===== config.mk =====
export PLATFORM = asap7
export DESIGN_NAME = uart_rx_os
export DESIGN_NICKNAME = d
export VERILOG_FILES = /design/src/rtl/uart_pkg.sv /design/src/rtl/uart_baud_tick.sv /design/src/rtl/uart_rx_os.sv
export SDC_FILE = /design/constraint.sdc
export NUM_CORES = 1
export LEC_CHECK = 0
export BUFFER_PORTS_ARGS = -buffer_cell BUFx2_ASAP7_75t_R
export CAP_MARGIN = 20
export CORE_UTILIZATION = 45
export CORNER = TC
export CTS_CLUSTER_SIZE = 14
export DETAILED_ROUTE_END_ITERATION = 8
export PLACE_DENSITY_LB_ADDON = 0.2
export SLEW_MARGIN = 0
export SYNTH_ARGS = -nofsm -noshare
export SYNTH_HDL_FRONTEND = slang
export SYNTH_SLANG_ARGS = --single-unit

===== constraint.sdc =====
# times in ps, capacitances in fF
create_clock -name clk -period 717 [get_ports clk]
set_input_delay 143.4 -clock clk [delete_from_list [all_inputs] [get_ports clk]]
set_output_delay 143.4 -clock clk [all_outputs]
set_load 2 [all_outputs]

===== src/rtl/uart_pkg.sv =====
// ============================================================================
// Module  : uart_pkg
// Brief   : Shared state encoding and parity-mode constants for uart_rx_os.
// Revision: 1.0 - initial release
// ============================================================================
`default_nettype none

package uart_pkg;

  typedef enum logic [2:0] {
    ST_IDLE   = 3'd0,
    ST_START  = 3'd1,
    ST_DATA   = 3'd2,
    ST_PARITY = 3'd3,
    ST_STOP   = 3'd4,
    ST_BREAK  = 3'd5
  } state_e;

  localparam int PAR_NONE = 0;
  localparam int PAR_EVEN = 1;
  localparam int PAR_ODD  = 2;

endpackage

`default_nettype wire


===== src/rtl/uart_baud_tick.sv =====
// ============================================================================
// Module  : uart_baud_tick
// Brief   : Free-running divisor counter producing a 1-cycle sample tick.
// Revision: 1.0 - initial release
// ============================================================================
`default_nettype none

module uart_baud_tick #(
  parameter int DIV_WIDTH = 16
) (
  input  logic                 clk,
  input  logic                 reset,
  input  logic [DIV_WIDTH-1:0] clk_div,
  input  logic                 clear,
  output logic                 tick
);

  logic [DIV_WIDTH-1:0] r_cnt;
  logic [DIV_WIDTH-1:0] r_lim;
  logic [DIV_WIDTH-1:0] w_lim_nx;
  logic                 w_wrap;

  // Divisor is latched only at wrap so a mid-period change never shortens a tick.
  assign w_lim_nx = (clk_div == '0) ? DIV_WIDTH'(1) : clk_div;
  assign w_wrap   = (r_cnt >= r_lim - 1'b1);
  assign tick     = w_wrap;

  always_ff @(posedge clk or negedge reset) begin
    if (!reset) begin
      r_cnt <= '0;
      r_lim <= DIV_WIDTH'(1);
    end else begin
      if (w_wrap) r_lim <= w_lim_nx;
      if (clear || w_wrap) r_cnt <= '0;
      else                 r_cnt <= r_cnt + 1'b1;
    end
  end

endmodule

`default_nettype wire


===== src/rtl/uart_rx_os.sv =====
// ============================================================================
// Module  : uart_rx_os
// Brief   : Oversampled UART receiver with majority vote, parity, stop check
//           and a valid/ready holding register.
// Revision: 1.0 - initial release
// ============================================================================
`default_nettype none

module uart_rx_os #(
  parameter int DATA_BITS  = 8,
  parameter int OVERSAMPLE = 16,
  parameter int DIV_WIDTH  = 16,
  parameter int PARITY     = 0,
  parameter int STOP_BITS  = 1
) (
  input  logic                 clk,
  input  logic                 reset,
  input  logic                 rx,
  input  logic [DIV_WIDTH-1:0] clk_div,
  output logic [DATA_BITS-1:0] data_out,
  output logic                 data_valid,
  input  logic                 data_ready,
  output logic                 busy,
  output logic                 parity_err,
  output logic                 frame_err,
  output logic                 overrun_err
);

  import uart_pkg::*;

  localparam int c_NW = $clog2(OVERSAMPLE);
  localparam int c_BW = $clog2(DATA_BITS + 1);
  localparam logic [c_NW-1:0] c_n_one  = c_NW'(1);
  localparam logic [c_NW-1:0] c_n_s0   = c_NW'(OVERSAMPLE / 2 - 1);
  localparam logic [c_NW-1:0] c_n_s1   = c_NW'(OVERSAMPLE / 2);
  localparam logic [c_NW-1:0] c_n_s2   = c_NW'(OVERSAMPLE / 2 + 1);
  localparam logic [c_NW-1:0] c_n_end  = c_NW'(OVERSAMPLE - 1);
  localparam logic [c_BW-1:0] c_last   = c_BW'(DATA_BITS - 1);

  state_e               r_state, w_state_nx;
  logic                 r_sync1, r_rx_s, r_rx_prev;
  logic [c_NW-1:0]      r_n;
  logic [c_BW-1:0]      r_bit;
  logic [DATA_BITS-1:0] r_shift, r_data;
  logic                 r_v0, r_v1, r_par_bad, r_stop1;
  logic                 r_valid, r_perr, r_ferr, r_oerr;
  logic                 w_tick, w_dec, w_end, w_maj, w_par_bad;
  logic                 w_start, w_shift_en, w_par_rec, w_stop1_ok, w_frame_err, w_commit;

  uart_baud_tick #(
    .DIV_WIDTH (DIV_WIDTH)
  ) u_tick (
    .clk     (clk),
    .reset   (reset),
    .clk_div (clk_div),
    .clear   (w_start),
    .tick    (w_tick)
  );

  // Third vote sample is the live synchronised line at the decision tick.
  assign w_maj     = (r_v0 & r_v1) | (r_v0 & r_rx_s) | (r_v1 & r_rx_s);
  assign w_dec     = w_tick && (r_n == c_n_s2);
  assign w_end     = w_tick && (r_n == c_n_end);
  assign w_par_bad = (PARITY == PAR_EVEN) ? ((^r_shift) != w_maj) : ((^r_shift) == w_maj);

  assign data_out    = r_data;
  assign data_valid  = r_valid;
  assign busy        = (r_state != ST_IDLE);
  assign parity_err  = r_perr;
  assign frame_err   = r_ferr;
  assign overrun_err = r_oerr;

  always_ff @(posedge clk or negedge reset) begin
    if (!reset) r_state <= ST_IDLE;
    else        r_state <= w_state_nx;
  end

  always_comb begin
    w_state_nx  = r_state;
    w_start     = 1'b0;
    w_shift_en  = 1'b0;
    w_par_rec   = 1'b0;
    w_stop1_ok  = 1'b0;
    w_frame_err = 1'b0;
    w_commit    = 1'b0;
    case (r_state)
      ST_IDLE: begin
        if (r_rx_prev && !r_rx_s) begin
          w_start    = 1'b1;
          w_state_nx = ST_START;
        end
      end
      ST_START: begin
        if (w_dec && w_maj) w_state_nx = ST_IDLE;
        else if (w_end)     w_state_nx = ST_DATA;
      end
      ST_DATA: begin
        w_shift_en = w_dec;
        if (w_end && (r_bit == c_last))
          w_state_nx = (PARITY != PAR_NONE) ? ST_PARITY : ST_STOP;
      end
      ST_PARITY: begin
        w_par_rec = w_dec;
        if (w_end) w_state_nx = ST_STOP;
      end
      ST_STOP: begin
        // Final stop returns to IDLE at mid-bit so a back-to-back start is caught.
        if (w_dec) begin
          if (!w_maj) begin
            w_frame_err = 1'b1;
            w_state_nx  = ST_BREAK;
          end else if ((STOP_BITS == 2) && !r_stop1) begin
            w_stop1_ok = 1'b1;
          end else begin
            w_commit   = 1'b1;
            w_state_nx = ST_IDLE;
          end
        end
      end
      ST_BREAK: begin
        if (r_rx_s) w_state_nx = ST_IDLE;
      end
      default: w_state_nx = ST_IDLE;
    endcase
  end

  always_ff @(posedge clk or negedge reset) begin
    if (!reset) begin
      r_sync1   <= 1'b1;
      r_rx_s    <= 1'b1;
      r_rx_prev <= 1'b1;
      r_v0      <= 1'b1;
      r_v1      <= 1'b1;
      r_n       <= '0;
      r_bit     <= '0;
      r_shift   <= '0;
      r_par_bad <= 1'b0;
      r_stop1   <= 1'b0;
      r_data    <= '0;
      r_valid   <= 1'b0;
      r_perr    <= 1'b0;
      r_ferr    <= 1'b0;
      r_oerr    <= 1'b0;
    end else begin
      r_sync1   <= rx;
      r_rx_s    <= r_sync1;
      r_rx_prev <= r_rx_s;

      // The detecting cycle itself counts as tick 0 of the start bit.
      if (w_start)                r_n <= c_n_one;
      else if (r_state == ST_IDLE) r_n <= '0;
      else if (w_tick)            r_n <= (r_n == c_n_end) ? '0 : r_n + 1'b1;

      if (w_tick && (r_n == c_n_s0)) r_v0 <= r_rx_s;
      if (w_tick && (r_n == c_n_s1)) r_v1 <= r_rx_s;

      if (w_start) begin
        r_bit     <= '0;
        r_par_bad <= 1'b0;
        r_stop1   <= 1'b0;
      end else begin
        if ((r_state == ST_DATA) && w_end) r_bit <= r_bit + 1'b1;
        if (w_par_rec)  r_par_bad <= w_par_bad;
        if (w_stop1_ok) r_stop1   <= 1'b1;
      end

      if (w_shift_en) r_shift <= {w_maj, r_shift[DATA_BITS-1:1]};

      r_ferr <= w_frame_err;
      r_perr <= w_commit && r_par_bad;
      r_oerr <= w_commit && !r_par_bad && r_valid && !data_ready;

      if (w_commit && !r_par_bad && (!r_valid || data_ready)) begin
        r_data  <= r_shift;
        r_valid <= 1'b1;
      end else if (r_valid && data_ready) begin
        r_valid <= 1'b0;
      end
    end
  end

endmodule

`default_nettype wire

* Yosys cells after proc, flatten, opt, wreduce, memory -nomap -nowiden
Cells that the tools add are included.
** Word-level totals
- Flip-flop bits (word level) :: 69
- Bits of input ports :: 20
- Output and inout port bits :: 13
- Word-level logic and storage cells :: 104
** Operators by class
- $add $sub $neg :: 4
- Magnitude comparators :: 1
- Equality and inequality tests :: 17
- Muxes and demuxes :: 31
- Bitwise logic cells :: 5
- Reduce and logical (&&, ||, !) cells :: 29
** Operators by type and width (count)
- 16-bit 2-to-1 mux :: 2
- 3-bit 2-to-1 mux :: 8
- 4-bit 2-to-1 mux :: 6
- 3-bit one-hot mux with 6 select lines :: 1
- 16-bit by 1-bit adder with 16-bit output, second input constant :: 1
- 16-bit greater-or-equal comparator :: 1
- 16-bit logical NOT :: 1
- 16-bit by 1-bit subtractor with 16-bit output, second input constant :: 1
- 1-bit logical AND :: 14
- 1-bit 2-to-1 mux :: 14
- 4-bit == test, second input constant :: 3
- 2-bit inequality test, second input constant :: 5
- 4-bit by 1-bit adder with 4-bit output, second input constant :: 2
- 4-bit by 3-bit == test with 1-bit output, second input constant :: 2
- 8-bit parity :: 1
- 3-bit by 2-bit == test with 1-bit output, second input constant :: 2
- 3-bit == test, second input constant :: 2
- 6-bit AND reduction :: 1
- 2-bit nonzero test :: 3
- 3-bit nonzero test :: 2
- 1-bit logical NOT :: 4
- 1-bit AND :: 3
- 3-bit by 1-bit == test with 1-bit output, second input constant :: 1
- 3-bit logical NOT :: 1
- 4 further kinds :: 6

* Depth between registers and ports, before layout
Gate-level depths: netlist of the first run.
- Depth after elaboration :: 9
- Mapped depth :: 14
- Gate-level depth less buffers :: 10

* Modules after synthesis
Synthesis of the first run repeated with hierarchy kept, for this count alone.
** Unflattened totals
- Cells, all modules :: 432
- Area, all modules :: 63.583 µm²
** By module, submodules not included
- uart_baud_tick :: times used 1, cells an instance 258, area an instance 36.683 µm², seq. area each 12.131 µm²
- uart_rx_os :: times used 1, cells an instance 174, area an instance 26.900 µm², seq. area each 14.026 µm²

* Worst setup path before layout of the first run
No wires, ideal clock.
- Path type :: register -> register
- Start point :: reg u_tick.r_lim[0]
- End point :: reg r_data[6] (netlist: data_out[6])
- Setup time :: 18.8 ps
- Arrival :: 442.5 ps
- Data required time :: 698.2 ps
- Path slack :: 255.7 ps
- Stages on the path, launching flop included :: 14
- Buffers on the path :: 3
- Period minus slack after synthesis :: 461.3 ps
- Cell sequence :: DFFASRHQNx1 > AND5x2 > BUFx6f > AND3x1 > XOR2x2 > XNOR2x2 > AO31x2 > AO32x1 > AO21x2 > OA211x2 > BUFx6f > BUFx12f > NAND2x1 > OA21x2
** Between the ends
- Word-level cells in the longest chain between the ends :: 7
** RTL lines
- from (decl) :: line uart_baud_tick.sv:19 : logic [DIV_WIDTH-1:0] r_lim;
- from (signal assigned) :: line uart_baud_tick.sv:33 : if (w_wrap) r_lim <= w_lim_nx;
- 16-bit by 1-bit subtractor with 16-bit output :: line uart_baud_tick.sv:25 : assign w_wrap = (r_cnt >= r_lim - 1'b1);
- 16-bit greater-or-equal comparator :: line uart_baud_tick.sv:25
- 1-bit logical AND :: line uart_rx_os.sv:62 : assign w_dec = w_tick && (r_n == c_n_s2);
- 1-bit 2-to-1 mux :: line uart_rx_os.sv:108 : if (w_dec) begin
- 1-bit 2-to-1 mux :: line uart_rx_os.sv:86 : case (r_state)
- 1-bit logical AND (2 in series) :: line uart_rx_os.sv:173 : if (w_commit && !r_par_bad && (!r_valid || data_ready)) begin
- to (signal assigned) :: line uart_rx_os.sv:174 : r_data <= r_shift;
- to (decl) :: line uart_rx_os.sv:44 : logic [DATA_BITS-1:0] r_shift, r_data;
No other way between the ends.
A chain may end at the register's enable or synchronous reset.

* Worst setup path in the final report of the first run
- Start point :: reg u_tick.r_lim[3]
- End point :: reg r_bit[2]
** Between the ends
- Word-level cells in the longest chain between the ends :: 5
** RTL lines
- 16-bit by 1-bit subtractor with 16-bit output :: line uart_baud_tick.sv:25
- 16-bit greater-or-equal comparator :: line uart_baud_tick.sv:25
- 1-bit logical AND :: line uart_rx_os.sv:63 : assign w_end = w_tick && (r_n == c_n_end);
- 1-bit logical AND :: line uart_rx_os.sv:162 : if ((r_state == ST_DATA) && w_end) r_bit <= r_bit + 1'b1;
- 2-bit nonzero test (no source line)
- to (signal assigned) :: line uart_rx_os.sv:162
- to (decl) :: line uart_rx_os.sv:43 : logic [c_BW-1:0] r_bit;
No other way between the ends.

==> out/results.ini, run 1 <==
[clock_tree]
clock_latency_ps = 63
clockBufferDepth = 2
clkTransAtPathRegs_ps = 22
post_cts_resized = 0
hold_buffers = 0
clockRootBuffer = BUFx4
clkSinkCount = 69
htreeDepth = 3
cts_made_buffers = 9
cts_tree = done
cts_setup_buffers = 0

[logic_synthesis]
ys_seq_area_share_pct = 41.89
yosys_most_used_dff = DFFASRHQNx1
netlist_area_sq_um = 62.45
syn_inst = 433
syn_area_per_cell_sq_um = 0.1442
async_flop_share_pct = 100.0
yosysWarnings = 1
yosysUniqueCellTypes = 39
ys_ff_latch = 69

[drt]
drc = 0
drt-total-wl_mm = 1.033
num_vias = 4095
drtAntennaViolNets = 0
post_drt_wl_per_cell_um = 1.680
wl_m2_um = 407
dr.pass1.iters = 3
drt_iter0_drc = 109
m3WireLength_um = 529
wl_m4_um = 74
via_per_inst = 6.659

[setup_path]
cp_top_family = simple AND/OR/NAND/NOR gates
crit_type = register to register
cp_num_buf_inv = 1
path_cells = AND5x2 -> AND2x2 -> XNOR2x2 -> AO22x1 -> OR4x1 -> AOI211x1 -> OA21x2 -> BUFx3 -> AND4x1 -> XNOR2x2 -> AND2x2
start_kind = register
worstSetupEndpointType = register
slowest_stage = DFFASRHQNx1
critPathMaxFanout = 34
worstPathRequired_ps = 764
slowest_delay_ps = 88
cp.arrival_ps = 577

[layout]
areaGrowthSynthToFinish_pct = 12.05
fin_nets = 545
num_antenna_cells = 0
final_layout_size_suffix_gt1_share_pct = 28.36

[die]
ios = 33
die_h_um = 13.78
die_area_sq_um = 189.9
die_w_um = 13.78
initial_core_util_pct = 45.90
fp-row-count = 43
core_area_sq_um = 136.0

[placement]
io_buffers = 32
dpl.hpwl_um = 762.4
routabilityCongestion = 0.5618

[timing]
tightest_slew_ps = 171.4
max_freq_mhz = 1887
slew_headroom_pct = 46.42
finalSetupTns_ps = 0
finClkSkew_ps = 3.771
post-route-period-util_pct = 73.90
setup_viol = 0
hold_viol_final = 0
grt_setup_unrepaired = false
min_period_ps = 529.8
drv_slew = 0

[global_route]
grt_max_degree = 37
grt_pass1_wl_mm = 1.718
overflow = 0
gr-usage-all-layers_pct = 6.886
grt_pass1_vias = 3790

[power]
finalPower_w = 0.0002839
ir_drop_mv = 1.363
power_leakage_nw = 49.29
p_per_area_nw_per_um2 = 4058

[run_status]
status = completed

[run]
maxCapViolCount = 0

[hold_path]
hp-class = register to register

==> worst register-to-register path, stage delays in order, from the launching register on <==
cell,delay [ps]
DFFASRHQNx1,88
AND5x2,69
AND2x2,33
XNOR2x2,38
AO22x1,30
OR4x1,36
AOI211x1,20
OA21x2,47
BUFx3,61
AND4x1,48
XNOR2x2,25
AND2x2,19
==> worst paths after layout <==
| path | start | to | slack, ps | cells past startpoint |
|---|---|---|---|---|
| worst max-delay path | u_tick.r_lim[3] | r_bit[2] | 187 | 11 |
| worst min-delay path | r_sync1 | r_rx_s | 47 | 1 |
| worst max register to register | u_tick.r_lim[3] | r_bit[2] | 187 | 11 |
| worst min register to register | r_sync1 | r_rx_s | 47 | 1 |
| max in group asynchronous | reset | r_v1 | 462 | 2 |
| min in group asynchronous | reset | r_state[0] | 105 | 1 |
==> synthesized netlist by cell type, drive strengths merged, types with 7 or more instances <==
| library cell | count | area (sq um) |
|---|---|---|
| NAND2 | 29 | 2.595 |
| AO21 | 29 | 2.552 |
| INV | 49 | 2.143 |
| AND3 | 42 | 3.674 |
| OA211 | 8 | 0.9331 |
| OAI21 | 7 | 0.8165 |
| XNOR2 | 26 | 4.170 |
| AND2 | 17 | 1.487 |
| OR3 | 17 | 1.487 |
| AND4 | 8 | 0.8165 |
| NOR2 | 22 | 1.925 |
| OA21 | 25 | 2.552 |
| DFFASRHQN | 69 | 26.16 |
| AOI21 | 14 | 1.633 |
| BUF | 21 | 2.143 |
==> layout make-up <==
type                            count  area [sq um]
Clock buffer                       12         1.443
Multi-Input combinational cell    293         31.96
Fill cell                         744         66.08
Inverter                           49         2.143
Timing Repair Buffer               34         2.508
Tie cell                           69         3.018
Clock inverter                      3        0.2333
Tap cell                           86         2.508
Sequential cell                    69         26.16
==> cell families after synthesis <==
logic type      share of synthesized area (%)
compound gates                          18.54
xor+xnor                                8.219
fa+ha+maj                              0.4203
buf+inv                                 6.864
flops                                   41.89
other cells                           0.07004
simple gates                            24.00
==> routing by layer <==
metal / track usage (%) / part of all wire (%) / vias to the layer above
M1: - / - / 1591
M2: 14.89 / 39 / 2309
M3: 14.20 / 51 / 172
M4: 2.175 / 7.2 / 23
M5: 2.356 / 2.1 / 0
M6: 0 / 0 / 0
M7: 0 / 0 / -
==> report_power, final <==
part | internal (W) | switching [W]
Combinational | 0.0000480 | 0.0000431
Clock | 0.0000382 | 0.0000414
Sequential | 0.0000933 | 0.0000199
==> layout by cell type, fill, tap and decap left out, drive strengths merged <==
master / Yosys / layout
OR4: 4 / 4
AOI211: 2 / 2
OR5: 3 / 3
AND5: 5 / 5
NAND2: 29 / 29
AOI22: 1 / 1
NOR2: 22 / 22
OA211: 8 / 8
OAI21: 7 / 7
TIEHI: 1 / 69
NAND3: 6 / 6
OA22: 1 / 1
MAJ: 2 / 2
AOI221: 1 / 1
AND3: 42 / 42
AND2: 17 / 17
OR2: 6 / 6
OR3: 17 / 17
INV: 49 / 52
AND4: 8 / 8
AO222: 1 / 1
AO32: 1 / 1
AO21: 29 / 29
XOR2: 6 / 6
BUF: 21 / 46
AOI21: 14 / 14
AO31: 6 / 6
DFFASRHQN: 69 / 69
XNOR2: 26 / 26
AO221: 2 / 2
AO22: 2 / 2
OA21: 25 / 25
==> metrics by stage <==
step                      cell area (sq um)  setup WS (ps)  hold slack, ps  utilization, %  std cells
after floorplan                       65.42          255.7           46.63               -        501
after global placement                68.29          198.4           47.05           50.20        600
after detailed placement              68.29          190.0           47.31           50.20        600
after CTS                             69.97          186.3           46.76           51.43        615
after global routing                  69.97          172.7           48.11           51.43        615
final                                 69.97          187.2           46.79           51.43        615
==> registers in the layout (all words and copies together) (netlist names) <==
name,cells
r_bit,4
r_rx_prev,1
r_v0,1
u_tick.r_lim,16
r_sync1,1
r_shift,8
u_tick.r_cnt,16
r_par_bad,1
data_valid,1
r_rx_s,1
r_n,4
r_state,3
r_v1,1
data_out,8
overrun_err,1
frame_err,1
parity_err,1
Note: power is estimated with default switching activity, not from simulation.
==> inputs of run 2 (changes only) <==
==> constraint.sdc (replaced) <==
# times in ps, capacitances in fF
create_clock -name clk -period 550 [get_ports clk]
set_input_delay 110 -clock clk [delete_from_list [all_inputs] [get_ports clk]]
set_output_delay 110 -clock clk [all_outputs]
set_load 2 [all_outputs]
==> run 2 against run 1 <==
Clock skew is 0.47 ps higher. Routed wire length is 4.6% lower. Die area stayed put. Combinational power is 32% higher. Register-to-register slack worse by 150 ps. Count of clock-buffer cells in the layout is 1 lower.
==> out/results.ini, run 2 (synthesis results as in run 1) <==
[run_status]
status = completed  ; unchanged

[timing]
hold_viol_final = 0  ; unchanged
min_period_ps = 511.3  ; was 529.8 ps
drv_slew = 0  ; unchanged
slew_headroom_pct = 37.77  ; was 46.42%
finClkSkew_ps = 4.240  ; was 3.771 ps
finalSetupTns_ps = 0  ; unchanged
max_freq_mhz = 1956  ; was 1887 MHz
setup_viol = 0  ; unchanged
grt_setup_unrepaired = false  ; unchanged
tightest_slew_ps = 199.1  ; was 171.4 ps
post-route-period-util_pct = 92.97  ; was 73.90%

[clock_tree]
hold_buffers = 0  ; unchanged
clock_latency_ps = 64  ; was 63 ps
clkSinkCount = 69  ; unchanged
cts_tree = done  ; unchanged
cts_setup_buffers = 0  ; unchanged
clockBufferDepth = 2  ; unchanged
clockRootBuffer = BUFx4  ; unchanged
post_cts_resized = 0  ; unchanged
cts_made_buffers = 9  ; unchanged
htreeDepth = 3  ; unchanged
clkTransAtPathRegs_ps = 23  ; was 22 ps

[placement]
dpl.hpwl_um = 741  ; was 762.4 um
placed_cell_area_sq_um = 68.79  ; was 68.29 sq um
routabilityCongestion = 0.5144  ; was 0.5618
io_buffers = 32  ; unchanged

[power]
power_leakage_nw = 50.04  ; was 49.29 nW
sequentialPowerShare_pct = 39.5  ; was 39.9%
power.combinational.fraction_pct = 32.4  ; was 32.1%
switching_share_pct = 37.20  ; was 36.76%
p_per_area_nw_per_um2 = 5240  ; was 4058 nW/um^2
ir_drop_mv = 1.369  ; was 1.363 mV
clkPwrFrac_pct = 28.1  ; was 28.0%
p_int_w = 0.0002318  ; was 0.0001795 W
net-switching-power_w = 0.0001373  ; was 0.0001044 W

[setup_path]
crit_type = register to register  ; unchanged
r2r_cells = 10  ; was 11
start_kind = register  ; unchanged
regToRegSetupSlack_ps = 39  ; was 187 ps
r2r_end = data_out[4]  ; was r_bit[2]
r2r-start = u_tick.r_lim[4]  ; was u_tick.r_lim[3]
worstPathRequired_ps = 597  ; was 764 ps
worstSetupEndpointType = register  ; unchanged
cp.arrival_ps = 558  ; was 577 ps
critPathMaxFanout = 17  ; was 34

[drt]
drt_iter0_drc = 116  ; was 109
drt-total-wl_um = 985  ; was 1.033 mm
dr.pass1.iters = 4  ; was 3
drtAntennaViolNets = 0  ; unchanged
via_per_inst = 6.394  ; was 6.659
drc = 0  ; unchanged
post_drt_wl_per_cell_um = 1.589  ; was 1.680 um
num_vias = 3964  ; was 4,095

[layout]
fin_nets = 550  ; was 545
areaGrowthSynthToFinish_pct = 12.84  ; was 12.05%
reg_top3 = u_tick.r_cnt x16, u_tick.r_lim x16  ; unchanged
num_antenna_cells = 0  ; unchanged
final_layout_size_suffix_gt1_share_pct = 29.03  ; was 28.36%
post-route-cell-area_sq_um = 70.47  ; was 69.97 sq um
final_cell_mix = 69 x DFFASRHQNx1, 69 x TIEHIx1, 49 x INVx1, 42 x AND3x1, 32 x BUFx2  ; unchanged

[global_route]
overflow = 0  ; unchanged
grt_max_degree = 42  ; was 37
grt_pass1_vias = 3828  ; was 3,790
grt_pass1_wl_mm = 1.698  ; was 1.718 mm
gr-usage-all-layers_pct = 6.723  ; was 6.886%

[hold_path]
hold_start = rx  ; was r_sync1
hold_end = r_sync1  ; was r_rx_s
whs_path_depth = 1  ; unchanged
hp-class = input port to register  ; was register to register

[die]
initial_core_util_pct = 45.90  ; unchanged
ios = 33  ; unchanged
die_h_um = 13.78  ; unchanged
fp-row-count = 43  ; unchanged
die_w_um = 13.78  ; unchanged
core_area_sq_um = 136.0  ; unchanged
die_area_sq_um = 189.9  ; unchanged

[run]
maxCapViolCount = 0  ; unchanged

==> run 2: cell types whose count changed in the layout (fill, tap and decap cells not counted), sizes merged <==
cell | before | now
BUF | 46 | 50
INV | 52 | 53
==> run 2: critical path, stage by stage (launching register included) <==
cell	delay, ps
DFFASRHQNx1	80
AND5x2	67
AND4x1	53
XNOR2x2	45
AND2x2	21
AND5x1	23
AO32x1	30
AO21x2	47
OA211x2	76
NAND2x1	22
OA21x2	24
==> run 2: how the worst max path moves through the flow <==
stage / startpoint / to / slack [ps]
6_report: u_tick.r_lim[4] / data_out[4] / 39
5_1_grt: u_tick.r_lim[4] / data_out[4] / 22
4_1_cts: u_tick.r_lim[4] / data_out[4] / 39
3_5_place_dp: u_tick.r_lim[4] / data_out[4] / 44
3_3_place_gp: u_tick.r_lim[4] / data_out[3] / 52
2_1_floorplan: u_tick.r_lim[0] / data_out[6] / 89
==> run 2: metal layers <==
layer | wire, um | part of all wire, % | vias up | global-route usage [%]
M7 | 0 | 0 | - | 0
M3 | 510 | 52 | 110 | 13.79
M4 | 58 | 5.9 | 24 | 2.361
M6 | 0 | 0 | 0 | 0
M1 | - | - | 1601 | -
M5 | 19 | 1.9 | 0 | 2.183
M2 | 398 | 40 | 2229 | 14.51
==> run 2: per-stage QoR <==
stage	setup WS [ps]	utilization (%)	cells	total power [W]	hold WS [ps]
floorplan	88.65	-	501	0.0002554	46.63
finish	38.65	51.80	620	0.0003692	45.57
global placement	51.82	50.56	605	0.0002671	47.55
detailed placement	43.70	50.56	605	0.0002691	47.49
CTS	39.40	51.80	620	0.0003721	42.99
global route	21.79	51.80	620	0.0003845	39.40
==> run 2: area by class of cell <==
class,instances,area (sq um)
Fill cell,734,65.58
Multi-Input combinational cell,293,31.96
Sequential cell,69,26.16
Tie cell,69,3.018
Timing Repair Buffer,39,3.003
Tap cell,86,2.508
Inverter,49,2.143
Clock buffer,11,1.298
Clock inverter,4,0.3791
==> run 2: power by group through the flow <==
stage | Combinational, W | Sequential (W) | Clock [W]
after CTS | 0.000120 | 0.000146 | 0.000106
after floorplan | 0.000111 | 0.000144 | 0
after global routing | 0.000126 | 0.000148 | 0.000110
after detailed placement | 0.000120 | 0.000149 | 0
after global placement | 0.000119 | 0.000149 | 0
final | 0.000120 | 0.000146 | 0.000104
